`src/rtl/xc_malu_step_ctrl_if.sv`:
```
// Core request/response and MALU datapath step bundle for xc_malu_step_ctrl.
// slave = the controller's view; master = the core plus datapath side.
interface xc_malu_step_ctrl_if;
    // Core request channel
    logic        req_valid;
    logic        req_ready;
    logic [31:0] req_rs1;
    logic [31:0] req_rs2;
    logic [31:0] req_rs3;
    logic [9:0]  req_op;
    logic [4:0]  req_pw;
    logic        flush;

    // Core response channel
    logic        rsp_valid;
    logic        rsp_ready;
    logic [63:0] rsp_result;
    logic        rsp_err;

    // Datapath step interface
    logic        dp_valid;
    logic        dp_flush;
    logic [31:0] dp_rs1;
    logic [31:0] dp_rs2;
    logic [31:0] dp_rs3;
    logic [9:0]  dp_op;
    logic [4:0]  dp_pw;
    logic [5:0]  dp_count;
    logic [63:0] dp_acc;
    logic [31:0] dp_arg_0;
    logic [31:0] dp_arg_1;
    logic [63:0] dp_n_acc;
    logic [31:0] dp_n_arg_0;
    logic [31:0] dp_n_arg_1;
    logic [63:0] dp_result;
    logic        dp_ready;

    modport slave (
        input  req_valid, req_rs1, req_rs2, req_rs3, req_op, req_pw, flush,
        output req_ready,
        input  rsp_ready,
        output rsp_valid, rsp_result, rsp_err,
        output dp_valid, dp_flush, dp_rs1, dp_rs2, dp_rs3, dp_op, dp_pw,
        output dp_count, dp_acc, dp_arg_0, dp_arg_1,
        input  dp_n_acc, dp_n_arg_0, dp_n_arg_1, dp_result, dp_ready
    );

    modport master (
        output req_valid, req_rs1, req_rs2, req_rs3, req_op, req_pw, flush,
        input  req_ready,
        output rsp_ready,
        input  rsp_valid, rsp_result, rsp_err,
        input  dp_valid, dp_flush, dp_rs1, dp_rs2, dp_rs3, dp_op, dp_pw,
        input  dp_count, dp_acc, dp_arg_0, dp_arg_1,
        output dp_n_acc, dp_n_arg_0, dp_n_arg_1, dp_result, dp_ready
    );
endinterface

```
`src/rtl/xc_malu_step_ctrl.sv`:
```
// IDLE/RUN/DONE sequencer owning the MALU operand and iteration registers.
// One RUN cycle per datapath step; the result is held in DONE until rsp_ready.
module xc_malu_step_ctrl #(
    parameter int unsigned MAX_COUNT = 63
) (
    input  logic                 clock,
    input  logic                 resetn,
    xc_malu_step_ctrl_if.slave   bus
);

    typedef enum logic [1:0] {IDLE, RUN, DONE} state_t;

    localparam logic [5:0] COUNT_LIMIT = 6'(MAX_COUNT);

    state_t      state;
    logic [31:0] rs1_q;
    logic [31:0] rs2_q;
    logic [31:0] rs3_q;
    logic [9:0]  op_q;
    logic [4:0]  pw_q;
    logic [5:0]  count_q;
    logic [63:0] acc_q;
    logic [31:0] arg_0_q;
    logic [31:0] arg_1_q;
    logic [63:0] result_q;
    logic        err_q;
    logic        req_ready_q;
    logic        rsp_valid_q;
    logic        dp_valid_q;
    logic        dp_flush_q;
    logic        op_legal;

    function automatic logic one_hot_10(input logic [9:0] v);
        return (v != 10'd0) && ((v & (v - 10'd1)) == 10'd0);
    endfunction

    function automatic logic one_hot_5(input logic [4:0] v);
        return (v != 5'd0) && ((v & (v - 5'd1)) == 5'd0);
    endfunction

    // Packed-width flags only matter for pmul (bit 8) and pclmul (bit 9).
    assign op_legal = one_hot_10(bus.req_op) &&
                      (!(bus.req_op[8] || bus.req_op[9]) || one_hot_5(bus.req_pw));

    always_ff @(posedge clock or negedge resetn) begin
        if (!resetn) begin
            state       <= IDLE;
            rs1_q       <= '0;
            rs2_q       <= '0;
            rs3_q       <= '0;
            op_q        <= '0;
            pw_q        <= '0;
            count_q     <= '0;
            acc_q       <= '0;
            arg_0_q     <= '0;
            arg_1_q     <= '0;
            result_q    <= '0;
            err_q       <= 1'b0;
            req_ready_q <= 1'b1;
            rsp_valid_q <= 1'b0;
            dp_valid_q  <= 1'b0;
            dp_flush_q  <= 1'b0;
        end else begin
            dp_flush_q <= bus.flush;
            if (bus.flush) begin
                state       <= IDLE;
                rs1_q       <= '0;
                rs2_q       <= '0;
                rs3_q       <= '0;
                op_q        <= '0;
                pw_q        <= '0;
                count_q     <= '0;
                acc_q       <= '0;
                arg_0_q     <= '0;
                arg_1_q     <= '0;
                result_q    <= '0;
                err_q       <= 1'b0;
                req_ready_q <= 1'b1;
                rsp_valid_q <= 1'b0;
                dp_valid_q  <= 1'b0;
            end else begin
                case (state)
                    IDLE: begin
                        if (bus.req_valid) begin
                            rs1_q       <= bus.req_rs1;
                            rs2_q       <= bus.req_rs2;
                            rs3_q       <= bus.req_rs3;
                            op_q        <= bus.req_op;
                            pw_q        <= bus.req_pw;
                            count_q     <= '0;
                            acc_q       <= '0;
                            arg_0_q     <= bus.req_rs1;
                            arg_1_q     <= '0;
                            req_ready_q <= 1'b0;
                            if (op_legal) begin
                                state      <= RUN;
                                dp_valid_q <= 1'b1;
                            end else begin
                                state       <= DONE;
                                result_q    <= '0;
                                err_q       <= 1'b1;
                                rsp_valid_q <= 1'b1;
                            end
                        end
                    end
                    RUN: begin
                        if (bus.dp_ready) begin
                            state       <= DONE;
                            result_q    <= bus.dp_result;
                            err_q       <= 1'b0;
                            dp_valid_q  <= 1'b0;
                            rsp_valid_q <= 1'b1;
                        end else if (count_q == COUNT_LIMIT) begin
                            state       <= DONE;
                            result_q    <= '0;
                            err_q       <= 1'b1;
                            dp_valid_q  <= 1'b0;
                            rsp_valid_q <= 1'b1;
                        end else begin
                            count_q <= count_q + 6'd1;
                            acc_q   <= bus.dp_n_acc;
                            arg_0_q <= bus.dp_n_arg_0;
                            arg_1_q <= bus.dp_n_arg_1;
                        end
                    end
                    DONE: begin
                        // req_ready only rises after the handshake edge, so no
                        // request can be taken in the handshake cycle itself.
                        if (bus.rsp_ready) begin
                            state       <= IDLE;
                            rsp_valid_q <= 1'b0;
                            req_ready_q <= 1'b1;
                        end
                    end
                    default: begin
                        state       <= IDLE;
                        req_ready_q <= 1'b1;
                        rsp_valid_q <= 1'b0;
                        dp_valid_q  <= 1'b0;
                    end
                endcase
            end
        end
    end

    assign bus.req_ready  = req_ready_q;
    assign bus.rsp_valid  = rsp_valid_q;
    assign bus.rsp_result = result_q;
    assign bus.rsp_err    = err_q;

    assign bus.dp_valid   = dp_valid_q;
    assign bus.dp_flush   = dp_flush_q;
    assign bus.dp_rs1     = rs1_q;
    assign bus.dp_rs2     = rs2_q;
    assign bus.dp_rs3     = rs3_q;
    assign bus.dp_op      = dp_valid_q ? op_q : 10'd0;
    assign bus.dp_pw      = pw_q;
    assign bus.dp_count   = count_q;
    assign bus.dp_acc     = acc_q;
    assign bus.dp_arg_0   = arg_0_q;
    assign bus.dp_arg_1   = arg_1_q;

endmodule

```
`src/flat_wrapper.sv`:
```
// flat-port wrapper written by rule: the top's interface ports become plain ports
module xc_malu_step_ctrl_flat 
#(
    parameter int unsigned MAX_COUNT = 63
)
  (clock, resetn, bus_req_valid, bus_req_rs1, bus_req_rs2, bus_req_rs3, bus_req_op, bus_req_pw, bus_flush, bus_req_ready, bus_rsp_ready, bus_rsp_valid, bus_rsp_result, bus_rsp_err, bus_dp_valid, bus_dp_flush, bus_dp_rs1, bus_dp_rs2, bus_dp_rs3, bus_dp_op, bus_dp_pw, bus_dp_count, bus_dp_acc, bus_dp_arg_0, bus_dp_arg_1, bus_dp_n_acc, bus_dp_n_arg_0, bus_dp_n_arg_1, bus_dp_result, bus_dp_ready);
  xc_malu_step_ctrl_if bus_i ();
  input  logic clock;
  input  logic resetn;
  input wire logic [$bits(bus_i.req_valid)-1:0] bus_req_valid;
  input wire logic [$bits(bus_i.req_rs1)-1:0] bus_req_rs1;
  input wire logic [$bits(bus_i.req_rs2)-1:0] bus_req_rs2;
  input wire logic [$bits(bus_i.req_rs3)-1:0] bus_req_rs3;
  input wire logic [$bits(bus_i.req_op)-1:0] bus_req_op;
  input wire logic [$bits(bus_i.req_pw)-1:0] bus_req_pw;
  input wire logic [$bits(bus_i.flush)-1:0] bus_flush;
  output wire logic [$bits(bus_i.req_ready)-1:0] bus_req_ready;
  input wire logic [$bits(bus_i.rsp_ready)-1:0] bus_rsp_ready;
  output wire logic [$bits(bus_i.rsp_valid)-1:0] bus_rsp_valid;
  output wire logic [$bits(bus_i.rsp_result)-1:0] bus_rsp_result;
  output wire logic [$bits(bus_i.rsp_err)-1:0] bus_rsp_err;
  output wire logic [$bits(bus_i.dp_valid)-1:0] bus_dp_valid;
  output wire logic [$bits(bus_i.dp_flush)-1:0] bus_dp_flush;
  output wire logic [$bits(bus_i.dp_rs1)-1:0] bus_dp_rs1;
  output wire logic [$bits(bus_i.dp_rs2)-1:0] bus_dp_rs2;
  output wire logic [$bits(bus_i.dp_rs3)-1:0] bus_dp_rs3;
  output wire logic [$bits(bus_i.dp_op)-1:0] bus_dp_op;
  output wire logic [$bits(bus_i.dp_pw)-1:0] bus_dp_pw;
  output wire logic [$bits(bus_i.dp_count)-1:0] bus_dp_count;
  output wire logic [$bits(bus_i.dp_acc)-1:0] bus_dp_acc;
  output wire logic [$bits(bus_i.dp_arg_0)-1:0] bus_dp_arg_0;
  output wire logic [$bits(bus_i.dp_arg_1)-1:0] bus_dp_arg_1;
  input wire logic [$bits(bus_i.dp_n_acc)-1:0] bus_dp_n_acc;
  input wire logic [$bits(bus_i.dp_n_arg_0)-1:0] bus_dp_n_arg_0;
  input wire logic [$bits(bus_i.dp_n_arg_1)-1:0] bus_dp_n_arg_1;
  input wire logic [$bits(bus_i.dp_result)-1:0] bus_dp_result;
  input wire logic [$bits(bus_i.dp_ready)-1:0] bus_dp_ready;
  assign bus_i.req_valid = bus_req_valid;
  assign bus_i.req_rs1 = bus_req_rs1;
  assign bus_i.req_rs2 = bus_req_rs2;
  assign bus_i.req_rs3 = bus_req_rs3;
  assign bus_i.req_op = bus_req_op;
  assign bus_i.req_pw = bus_req_pw;
  assign bus_i.flush = bus_flush;
  assign bus_req_ready = bus_i.req_ready;
  assign bus_i.rsp_ready = bus_rsp_ready;
  assign bus_rsp_valid = bus_i.rsp_valid;
  assign bus_rsp_result = bus_i.rsp_result;
  assign bus_rsp_err = bus_i.rsp_err;
  assign bus_dp_valid = bus_i.dp_valid;
  assign bus_dp_flush = bus_i.dp_flush;
  assign bus_dp_rs1 = bus_i.dp_rs1;
  assign bus_dp_rs2 = bus_i.dp_rs2;
  assign bus_dp_rs3 = bus_i.dp_rs3;
  assign bus_dp_op = bus_i.dp_op;
  assign bus_dp_pw = bus_i.dp_pw;
  assign bus_dp_count = bus_i.dp_count;
  assign bus_dp_acc = bus_i.dp_acc;
  assign bus_dp_arg_0 = bus_i.dp_arg_0;
  assign bus_dp_arg_1 = bus_i.dp_arg_1;
  assign bus_i.dp_n_acc = bus_dp_n_acc;
  assign bus_i.dp_n_arg_0 = bus_dp_n_arg_0;
  assign bus_i.dp_n_arg_1 = bus_dp_n_arg_1;
  assign bus_i.dp_result = bus_dp_result;
  assign bus_i.dp_ready = bus_dp_ready;
  xc_malu_step_ctrl #(.MAX_COUNT(MAX_COUNT)) u_core (.clock(clock), .resetn(resetn), .bus(bus_i));
endmodule
```
`config.mk`:
```
export PLATFORM = ihp-sg13g2
export DESIGN_NAME = xc_malu_step_ctrl_flat
export DESIGN_NICKNAME = d
export VERILOG_FILES = /design/src/rtl/xc_malu_step_ctrl_if.sv /design/src/rtl/xc_malu_step_ctrl.sv /design/src/flat_wrapper.sv
export SDC_FILE = /design/constraint.sdc
export NUM_CORES = 1
export LEC_CHECK = 0
export ABC_AREA = 1
export BUFFER_PORTS_ARGS = -buffer_cell sg13g2_buf_2
export CAP_MARGIN = 10
export CORE_MARGIN = 30
export CORE_UTILIZATION = 39
export CTS_BUF_LIST = sg13g2_buf_8
export CTS_CLUSTER_SIZE = 4
export DETAILED_ROUTE_END_ITERATION = 12
export GPL_TIMING_DRIVEN = 1
export PLACE_DENSITY = 0.68
export SKIP_CTS_REPAIR_TIMING = 1
export SLEW_MARGIN = 20
export SYNTH_ARGS = -nofsm -noshare
export SYNTH_HDL_FRONTEND = slang
export SYNTH_SLANG_ARGS = --single-unit
export TNS_END_PERCENT = 100
```
`constraint.sdc`:
```
create_clock -name clock -period 1.85 [get_ports clock]
set_clock_uncertainty 0.2 [all_clocks]
set_input_delay 0.37 -clock clock [delete_from_list [all_inputs] [get_ports clock]]
set_output_delay 0.37 -clock clock [all_outputs]
set_load 0.005 [all_outputs]
```
==> results.py, run 1 <==
metrics = {
    "synth": {
        "synth_cells": 1435,
        "ys_types": 28,
        "ys.flop_type": "dfrbpq_1",
        "syn-cell-area_sq_mm": 0.0252,
        "yosysMostFrequentCell": "nand2_1",
        "synth_commonest_cells": "nand2_1 (363), dfrbpq_1 (316), inv_1 (232)",
        "ys_ff_latch": 316,
        "yosysTopAreaCellShare_pct": 61.5,
        "yosys-top-cells-area": "dfrbpq_1 (62%), nand2_1 (10%), o21ai_1 (7.4%), inv_1 (5.0%), nand2_2 (2.6%)",
        "yosys_warnings": 1,
        "synth-seq-area-share_pct": 61.5,
        "yosysTopAreaCell": "dfrbpq_1",
        "synth_area_per_cell_sq_um": 17.5,
        "syn-num-nets": 1744,
    },
    "clock_network": {
        "clk_pin_slew_ns": 0.03,
        "cts_buffers": 96,
        "cts.sinks": 316,
        "cts-root-buf": "buf_8",
        "clockBufferDepth": 3,
        "clk_latency_ns": 0.34,
        "cts_tree": "built",
        "htreeDepth": 4,
    },
    "detailed_routing": {
        "drc": 0,
        "vias": 14421,
        "via_per_inst": 5.72,
        "drtPass1Iterations": 5,
        "ant_nets": 0,
        "routedWlPerCell_um": 34.8,
        "drt_iter0_drc": 1135,
        "routed_wl_um": 87700,
    },
    "global_route": {
        "grt_use_metal2_pct": 23.8,
        "grt_pass1_wl_um": 108000,
        "grt_pass1_vias": 13189,
        "grt_use_metal4_pct": 0.290,
        "antenna_found_initial": 0,
        "grt-busiest-layer": "Metal2",
        "gr-total-overflow": 0,
        "grt_use_metal3_pct": 16.5,
        "grtUsageTotal_pct": 9.97,
        "grt_max_degree": 17,
    },
    "timing": {
        "finalSetupViolations": 0,
        "rsz0062_at_grt": "no",
        "fin_ws_ns": 0.168,
        "slew_headroom_pct": 78.7,
        "period_minus_slack_ns": 1.68,
        "min_period_over_period_pct": 90.9,
        "max_freq_ghz": 0.594,
        "tightest_slew_ns": 0.535,
        "slew_viol_final": 0,
        "drv_fanout": 1,
        "hold_viol": 0,
    },
    "floorplan": {
        "die-area_sq_mm": 0.0986,
        "dieWidth_um": 314,
        "die_y_um": 314,
        "std_cell_rows": 67,
        "tap_cells": 0,
        "core_sq_mm": 0.0642,
        "io-pin-count": 623,
        "start_util_pct": 39.2,
    },
    "power_and_ir_drop": {
        "powerDensity_mw_per_mm2": 458,
        "peakVddDrop_v": 0.0163,
        "power_mw": 17.2,
        "power_leakage_nw": 2010,
    },
    "cells_and_area": {
        "num-fill-cells": 3209,
        "fin_nets": 2829,
        "antenna_cells": 0,
        "drive_above_1_share_pct": 33.9,
        "areaGrowthSynthToFinish_pct": 49.3,
        "final_util_pct": 58.5,
    },
    "run_status": {
        "status": "finished, violations left",
        "violations": "max-fanout violations",
    },
    "flow_run": {
        "cap_violations": 0,
    },
    "critical_path": {
        "critPathArrivalTime_ns": 1.69,
        "cp_max_fo": 8,
        "rr_worst_depth": 13,
        "critPathKind": "register to register",
        "required_ns": 1.86,
        "critPathLaunchType": "register",
        "cp-end-kind": "register",
    },
    "placement": {
        "dp_slack_ns": -0.109,
        "dp_hpwl_um": 64900,
        "place.gp.congestion": 0.639,
        "io_buffers": 622,
    },
    "worst_hold_path": {
        "hold_path_class": "primary input to register",
        "whs_path_depth": 3,
    },
}
## metrics by stage
step	TNS [ns]	hold WS [ns]	instance area, sq um	std cells
floorplan	0	0.0678	25200	1435
global placement	-0.772	0.0756	31400	2187
detailed placement	-3.92	0.0786	31400	2187
CTS	0	-0.0493	33700	2284
global route	0	-0.0214	37600	2519
finish	0	0.0131	37600	2519
## final timing paths
check	slack (ns)	from	endpoint
min in group asynchronous	0.11	resetn	u_core.bus.dp_rs1[8]
max in group asynchronous	0.81	resetn	u_core.bus.rsp_result[29]
worst max-delay path	0.17	u_core.bus.dp_count[0]	u_core.bus.rsp_result[19]
worst min register to register	0.08	u_core.bus.rsp_result[1]	u_core.bus.rsp_result[1]
worst min-delay path	0.01	bus_dp_n_arg_1[19]	u_core.bus.dp_arg_1[19]
worst max register to register	0.17	u_core.bus.dp_count[0]	u_core.bus.rsp_result[19]
## final cells by class
class / count / area (sq um) / share of cell area, %
sequential: 316 / 15500 / 41.2
timing repair buffer: 1066 / 11400 / 30.3
multi-input combinational: 805 / 7140 / 19.0
clock buffer: 97 / 2290 / 6.09
inverter: 235 / 1300 / 3.46
## layout by cell type (no fill, tap or decap), types with 3 or more instances in the layout
| master | synthesis | routed |
|---|---|---|
| nor2b_1 | 3 | 3 |
| o21ai_1 | 206 | 206 |
| dlygate4sd3_1 | 0 | 235 |
| nand2_1 | 363 | 363 |
| buf_2 | 13 | 663 |
| mux2_1 | 32 | 32 |
| nand2b_1 | 3 | 3 |
| a21oi_1 | 13 | 13 |
| nor2_2 | 5 | 5 |
| nor2_1 | 11 | 11 |
| buf_1 | 41 | 145 |
| nor3_1 | 10 | 10 |
| nand2_2 | 59 | 59 |
| buf_4 | 5 | 9 |
| dfrbpq_1 | 316 | 316 |
| a22oi_1 | 32 | 32 |
| nand3_1 | 55 | 55 |
| nor2b_2 | 3 | 3 |
| a21o_1 | 6 | 6 |
| inv_1 | 232 | 232 |
| buf_8 | 7 | 111 |
## where the power goes
| part | internal (mW) | switching (mW) | total [mW] |
|---|---|---|---|
| sequential | 9.58 | 0.0943 | 9.68 |
| clock | 3.83 | 2.15 | 5.98 |
| combinational | 0.809 | 0.727 | 1.54 |
## critical path, cell delays in order (launching register included)
cell and delay (ns):
dfrbpq_1 0.22, nand2_2 0.10, nor2b_2 0.06, nand2_1 0.08, nor2b_2 0.07, nand2_2 0.09
nand2_2 0.08, nand2_2 0.08, nor2_2 0.07, nand2_2 0.13, buf_8 0.13, buf_2 0.12
nand2_2 0.04, nand2_1 0.07
## state kept, by name, indices dropped and copies added (netlist names)
signal	count
u_core.bus.dp_flush	1
u_core.state	2
u_core.bus.dp_rs2	32
u_core.bus.dp_rs3	32
u_core.bus.dp_arg_1	32
u_core.bus.rsp_result	64
u_core.bus.req_ready	1
u_core.bus.dp_pw	5
u_core.bus.dp_valid	1
u_core.bus.rsp_err	1
u_core.bus.dp_arg_0	32
u_core.bus.dp_acc	64
u_core.bus.dp_count	6
u_core.op_q	10
u_core.bus.dp_rs1	32
u_core.bus.rsp_valid	1
## layer usage
| metal | vias to the layer above | routed length, um |
|---|---|---|
| Metal1 | 6927 | - |
| Metal2 | 6923 | 45200 |
| Metal3 | 568 | 37800 |
| Metal4 | 3 | 4580 |
| Metal5 | - | 12 |
## cells by family (layout without fill, tap and decap cells)
logic type / count (synthesis) / after routing / synth area share [%]
compound gates: 257 / 257 / 9.58
mux: 32 / 32 / 2.31
buf+inv: 314 / 1398 / 10.1
flops: 316 / 316 / 61.5
xor+xnor: 1 / 1 / 0.0577
simple gates: 515 / 515 / 16.4
Note: power is estimated with default switching activity, not from simulation.
==> inputs of run 2 (changes only) <==
CTS_BUF_LIST = not set   (was sg13g2_buf_8)
==> results.py, run 2 (synthesized netlist as in run 1, its figures left out) <==
metrics = {
    "placement": {
        "dp_hpwl_um": 64900,
        "io_buffers": 622,
        "place.gp.congestion": 0.639,
        "placed_area_sq_mm": 0.0314,
        "numPlacedInstances": 2187,
        "dp_slack_ns": -0.109,
    },
    "global_route": {
        "grt_pass1_wl_um": 109000,
        "grt_use_metal3_pct": 16.7,
        "grt-busiest-layer": "Metal2",
        "grtUsageTotal_pct": 10.1,
        "gr-total-overflow": 0,
        "grt_pass1_vias": 13242,
        "grt_max_degree": 17,
        "grt_use_metal4_pct": 0.476,
        "antenna_found_initial": 0,
        "grt_use_metal2_pct": 23.7,
    },
    "clock_network": {
        "cts-root-buf": "buf_8",
        "cts.sinks": 316,
        "htreeDepth": 4,
        "clockBufferDepth": 3,
        "clk_pin_slew_ns": 0.02,
        "clk_latency_ns": 0.40,
        "cts_buffers": 96,
        "cts_tree": "built",
    },
    "worst_hold_path": {
        "whs_path_depth": 3,
        "hold_path_class": "primary input to register",
        "worstHoldStart": "bus_req_rs1[7]",
        "min_to": "u_core.bus.dp_rs1[7]",
    },
    "critical_path": {
        "timing.reg2reg.setup_slack_ns": 0.16,
        "cpPeakStageDelay_ns": 0.22,
        "required_ns": 1.93,
        "r2r_start": "u_core.bus.dp_count[0]",
        "worstReg2RegEnd": "u_core.bus.rsp_result[20]",
        "path_buf_inv": 2,
        "critPathArrivalTime_ns": 1.76,
        "path_common_cell": "nand2_2",
        "cp_slowest_cell": "dfrbpq_1",
        "path_delay_family": "simple AND/OR/NAND/NOR gates",
        "crit_path_cell_trace": "nand2_2 > nor2b_2 > nand2_1 > nor2b_2 > nand2_2 > nand2_2 > nand2_2 > nor2_2 > nand2_2 > buf_8 > buf_4 > nand2_2 > nand2_1",
        "critPathLaunchType": "register",
        "cp_max_fo": 8,
        "critPathKind": "register to register",
        "rr_worst_depth": 13,
        "cp-end-kind": "register",
    },
    "floorplan": {
        "start_util_pct": 39.2,
        "core_sq_mm": 0.0642,
        "die-area_sq_mm": 0.0986,
        "tap_cells": 0,
        "std_cell_rows": 67,
        "io-pin-count": 623,
        "die_y_um": 314,
        "dieWidth_um": 314,
    },
    "cells_and_area": {
        "antenna_cells": 0,
        "multi_input_area_sq_mm": 0.00714,
        "layout.cells.non_filler": 2550,
        "ff_latch_area_sq_mm": 0.0155,
        "fin_nets": 2860,
        "drive_above_1_share_pct": 33.5,
        "stdcell_area_sq_mm": 0.0402,
        "layout_common_cells": "buf_2 (663), nand2_1 (363), dfrbpq_1 (316), dlygate4sd3_1 (266), inv_1 (232)",
        "num-fill-cells": 2942,
        "areaGrowthSynthToFinish_pct": 59.6,
        "layout_commonest_cell": "buf_2",
    },
    "detailed_routing": {
        "drc": 0,
        "via_per_inst": 5.82,
        "routedWlPerCell_um": 35.6,
        "vias": 14851,
        "drt_iter0_drc": 1223,
        "drtPass1Iterations": 5,
        "routed_wl_um": 90700,
        "ant_nets": 0,
    },
    "timing": {
        "max_freq_ghz": 0.593,
        "rsz0062_at_grt": "no",
        "tightest_slew_ns": 0.551,
        "setup_tns_ns": 0,
        "slew_headroom_pct": 78.0,
        "period_minus_slack_ns": 1.69,
        "slew_viol_final": 0,
        "hold_viol": 0,
        "fin_ws_ns": 0.165,
        "min_period_over_period_pct": 91.1,
        "drv_fanout": 1,
        "finalSetupViolations": 0,
    },
    "flow_run": {
        "cap_violations": 0,
    },
    "power_and_ir_drop": {
        "power_mw": 21.6,
        "peakVddDrop_v": 0.0174,
        "powerDensity_mw_per_mm2": 539,
        "power_leakage_nw": 1940,
    },
    "run_status": {
        "status": "finished, violations left",
        "violations": "max-fanout violations",
    },
}
-- run 2: cell type report --
cell class | count | area share (%)
Clock buffer | 97 | 10.9
Inverter | 235 | 3.23
Multi-Input combinational cell | 805 | 17.8
Sequential cell | 316 | 38.5
Timing Repair Buffer | 1097 | 29.6
-- run 2: routing by layer --
metal	wire length [um]	vias to the layer above	part of all wire (%)
Metal1	-	6994	-
Metal2	46700	7162	51
Metal3	38500	685	42
Metal4	5410	10	6.0
Metal5	84	-	0.093
-- run 2: worst max-delay path by stage --
stage	startpoint	endpoint	depth (start not counted)
final	u_core.bus.dp_count[0]	u_core.bus.rsp_result[20]	13
after global routing	u_core.state[1]	u_core.bus.dp_acc[11]	12
after CTS	u_core.bus.dp_count[0]	u_core.bus.rsp_result[54]	13
after detailed placement	bus_req_op[0]	u_core.bus.rsp_result[54]	12
after global placement	bus_req_op[0]	u_core.bus.rsp_result[54]	12
after floorplan	bus_flush	u_core.bus.dp_acc[0]	13
-- run 2: tightest hold or removal path, cell delays in order --
cell and delay [ns]:
buf_2 0.06, nand2_1 0.08, o21ai_1 0.08
-- run 2: where the power goes --
part           switching, mW  internal, mW  total, mW
clock network           2.80          7.54       10.3
registers             0.0955          9.60       9.69
logic                  0.749         0.844       1.59
total                   3.65          18.0       21.6
-- run 2: stage by stage --
step           hold WS [ns]  utilization (%)
2_1_floorplan        0.0678                -
3_3_place_gp         0.0756             49.0
3_5_place_dp         0.0786             49.0
4_1_cts              -0.112             55.8
5_1_grt             0.00919             62.6
6_report             0.0344             62.6
==> inputs of run 3 (changes only) <==
RECOVER_POWER = 25   (was not set)
==> results.py, run 3 (synthesized netlist as in run 1, its figures left out) <==
metrics = {
    "floorplan": {
        "die-area_sq_mm": 0.0986,
        "tap_cells": 0,
        "die_y_um": 314,
        "dieWidth_um": 314,
        "start_util_pct": 39.2,
        "io-pin-count": 623,
        "std_cell_rows": 67,
        "core_sq_mm": 0.0642,
    },
    "global_route": {
        "grt_pass1_wl_um": 109000,
        "grtUsageTotal_pct": 10.1,
        "grt_use_metal4_pct": 0.476,
        "grt_pass1_vias": 13242,
        "grt_use_metal2_pct": 23.7,
        "antenna_found_initial": 0,
        "grt_use_metal3_pct": 16.7,
        "grt-busiest-layer": "Metal2",
        "gr-total-overflow": 0,
        "grt_max_degree": 17,
    },
    "placement": {
        "placed_area_sq_mm": 0.0314,
        "dp_hpwl_um": 64900,
        "place.gp.congestion": 0.639,
        "io_buffers": 622,
    },
    "critical_path": {
        "required_ns": 1.90,
        "timing.reg2reg.setup_slack_ns": 0.14,
        "critPathLaunchType": "register",
        "cp-end-kind": "register",
        "critPathKind": "register to register",
        "cp_max_fo": 8,
        "critPathArrivalTime_ns": 1.76,
    },
    "cells_and_area": {
        "layout_commonest_cell": "buf_2",
        "fin_nets": 2860,
        "antenna_cells": 0,
        "drive_above_1_share_pct": 32.7,
        "num-fill-cells": 2960,
        "areaGrowthSynthToFinish_pct": 59.2,
        "stdcell_area_sq_mm": 0.0401,
        "layout_common_cells": "buf_2 (648), nand2_1 (364), dfrbpq_1 (316), dlygate4sd3_1 (266), inv_1 (232)",
    },
    "power_and_ir_drop": {
        "powerDensity_mw_per_mm2": 540,
        "peakVddDrop_v": 0.0174,
        "power_mw": 21.6,
        "power_leakage_nw": 1940,
    },
    "timing": {
        "hold_viol": 0,
        "period_minus_slack_ns": 1.71,
        "max_freq_ghz": 0.586,
        "tightest_slew_ns": 0.549,
        "slew_headroom_pct": 78.1,
        "min_period_over_period_pct": 92.2,
        "drv_fanout": 1,
        "finalSetupViolations": 0,
        "slew_viol_final": 0,
    },
    "clock_network": {
        "cts-root-buf": "buf_8",
        "cts_tree": "built",
        "clockBufferDepth": 3,
        "cts_buffers": 96,
        "clk_latency_ns": 0.40,
        "cts.sinks": 316,
        "clk_pin_slew_ns": 0.02,
        "htreeDepth": 4,
    },
    "detailed_routing": {
        "drtPass1Iterations": 5,
        "routedWlPerCell_um": 35.6,
        "routed_wl_um": 90700,
        "ant_nets": 0,
        "via_per_inst": 5.82,
        "drc": 0,
        "drt_iter0_drc": 1282,
        "vias": 14839,
    },
    "run_status": {
        "status": "finished, violations left",
        "violations": "max-fanout violations",
    },
    "worst_hold_path": {
        "hold_path_class": "primary input to register",
    },
    "flow_run": {
        "cap_violations": 0,
    },
}
[run 3: cell count changes in the layout (fill, tap and decap cells not counted)]
| cell | change |
|---|---|
| buf_1 | +20 |
| buf_2 | -15 |
| buf_8 | -4 |
| buf_4 | -1 |
| nand2_1 | +1 |
| nand2_2 | -1 |
[run 3: worst paths after layout]
check	startpoint	end	cells past startpoint
setup reg to reg	u_core.state[1]	u_core.bus.dp_acc[11]	12
max in group asynchronous	resetn	u_core.op_q[4]	5
min in group asynchronous	resetn	u_core.bus.dp_rs1[8]	3
hold / removal	bus_req_rs1[7]	u_core.bus.dp_rs1[7]	3
setup / recovery	u_core.state[1]	u_core.bus.dp_acc[11]	12
hold reg to reg	u_core.bus.dp_rs1[15]	u_core.bus.dp_rs1[15]	2
[run 3: per-stage QoR]
stage / worst slack (ns) / instances / hold WS (ns) / setup TNS (ns) / util (%)
finish: 0.144 / 2550 / 0.0373 / 0 / 62.4
global route: -0.0301 / 2550 / 0.00919 / -0.0301 / 62.4
global placement: -0.0447 / 2187 / 0.0756 / -0.772 / 49.0
CTS: 0.165 / 2284 / -0.112 / 0 / 55.8
floorplan: 0.292 / 1435 / 0.0678 / 0 / -
detailed placement: -0.109 / 2187 / 0.0786 / -3.92 / 49.0
[run 3: layer usage]
layer / wire (um) / vias to the layer above / part of all wire [%]
Metal1: - / 6997 / -
Metal5: 69 / - / 0.076
Metal4: 5330 / 4 / 5.9
Metal3: 38500 / 685 / 42
Metal2: 46700 / 7153 / 52
[run 3: area by class of cell]
cell class | count | area, sq um | area share, %
clock buffer | 97 | 4380 | 10.9
inverter | 235 | 1300 | 3.24
multi-input combinational | 805 | 7130 | 17.8
sequential | 316 | 15500 | 38.6
timing repair buffer | 1097 | 11800 | 29.4
[run 3: report_power, final]
part,internal (mW),total (mW),switching [mW]
sequential,9.59,9.69,0.0956
combinational,0.830,1.58,0.747
clock,7.54,10.4,2.81
total,18.0,21.6,3.65
[run 3: critical path: stages, from the launching register on]
cell and delay [ns]:
dfrbpq_1 0.17, inv_1 0.09, nand2_1 0.12, nor2_1 0.14, nand2_1 0.10, inv_1 0.06, nor3_2 0.04, nand2_1 0.05
nand2_2 0.09, buf_8 0.11, buf_4 0.10, buf_2 0.14, o21ai_1 0.15
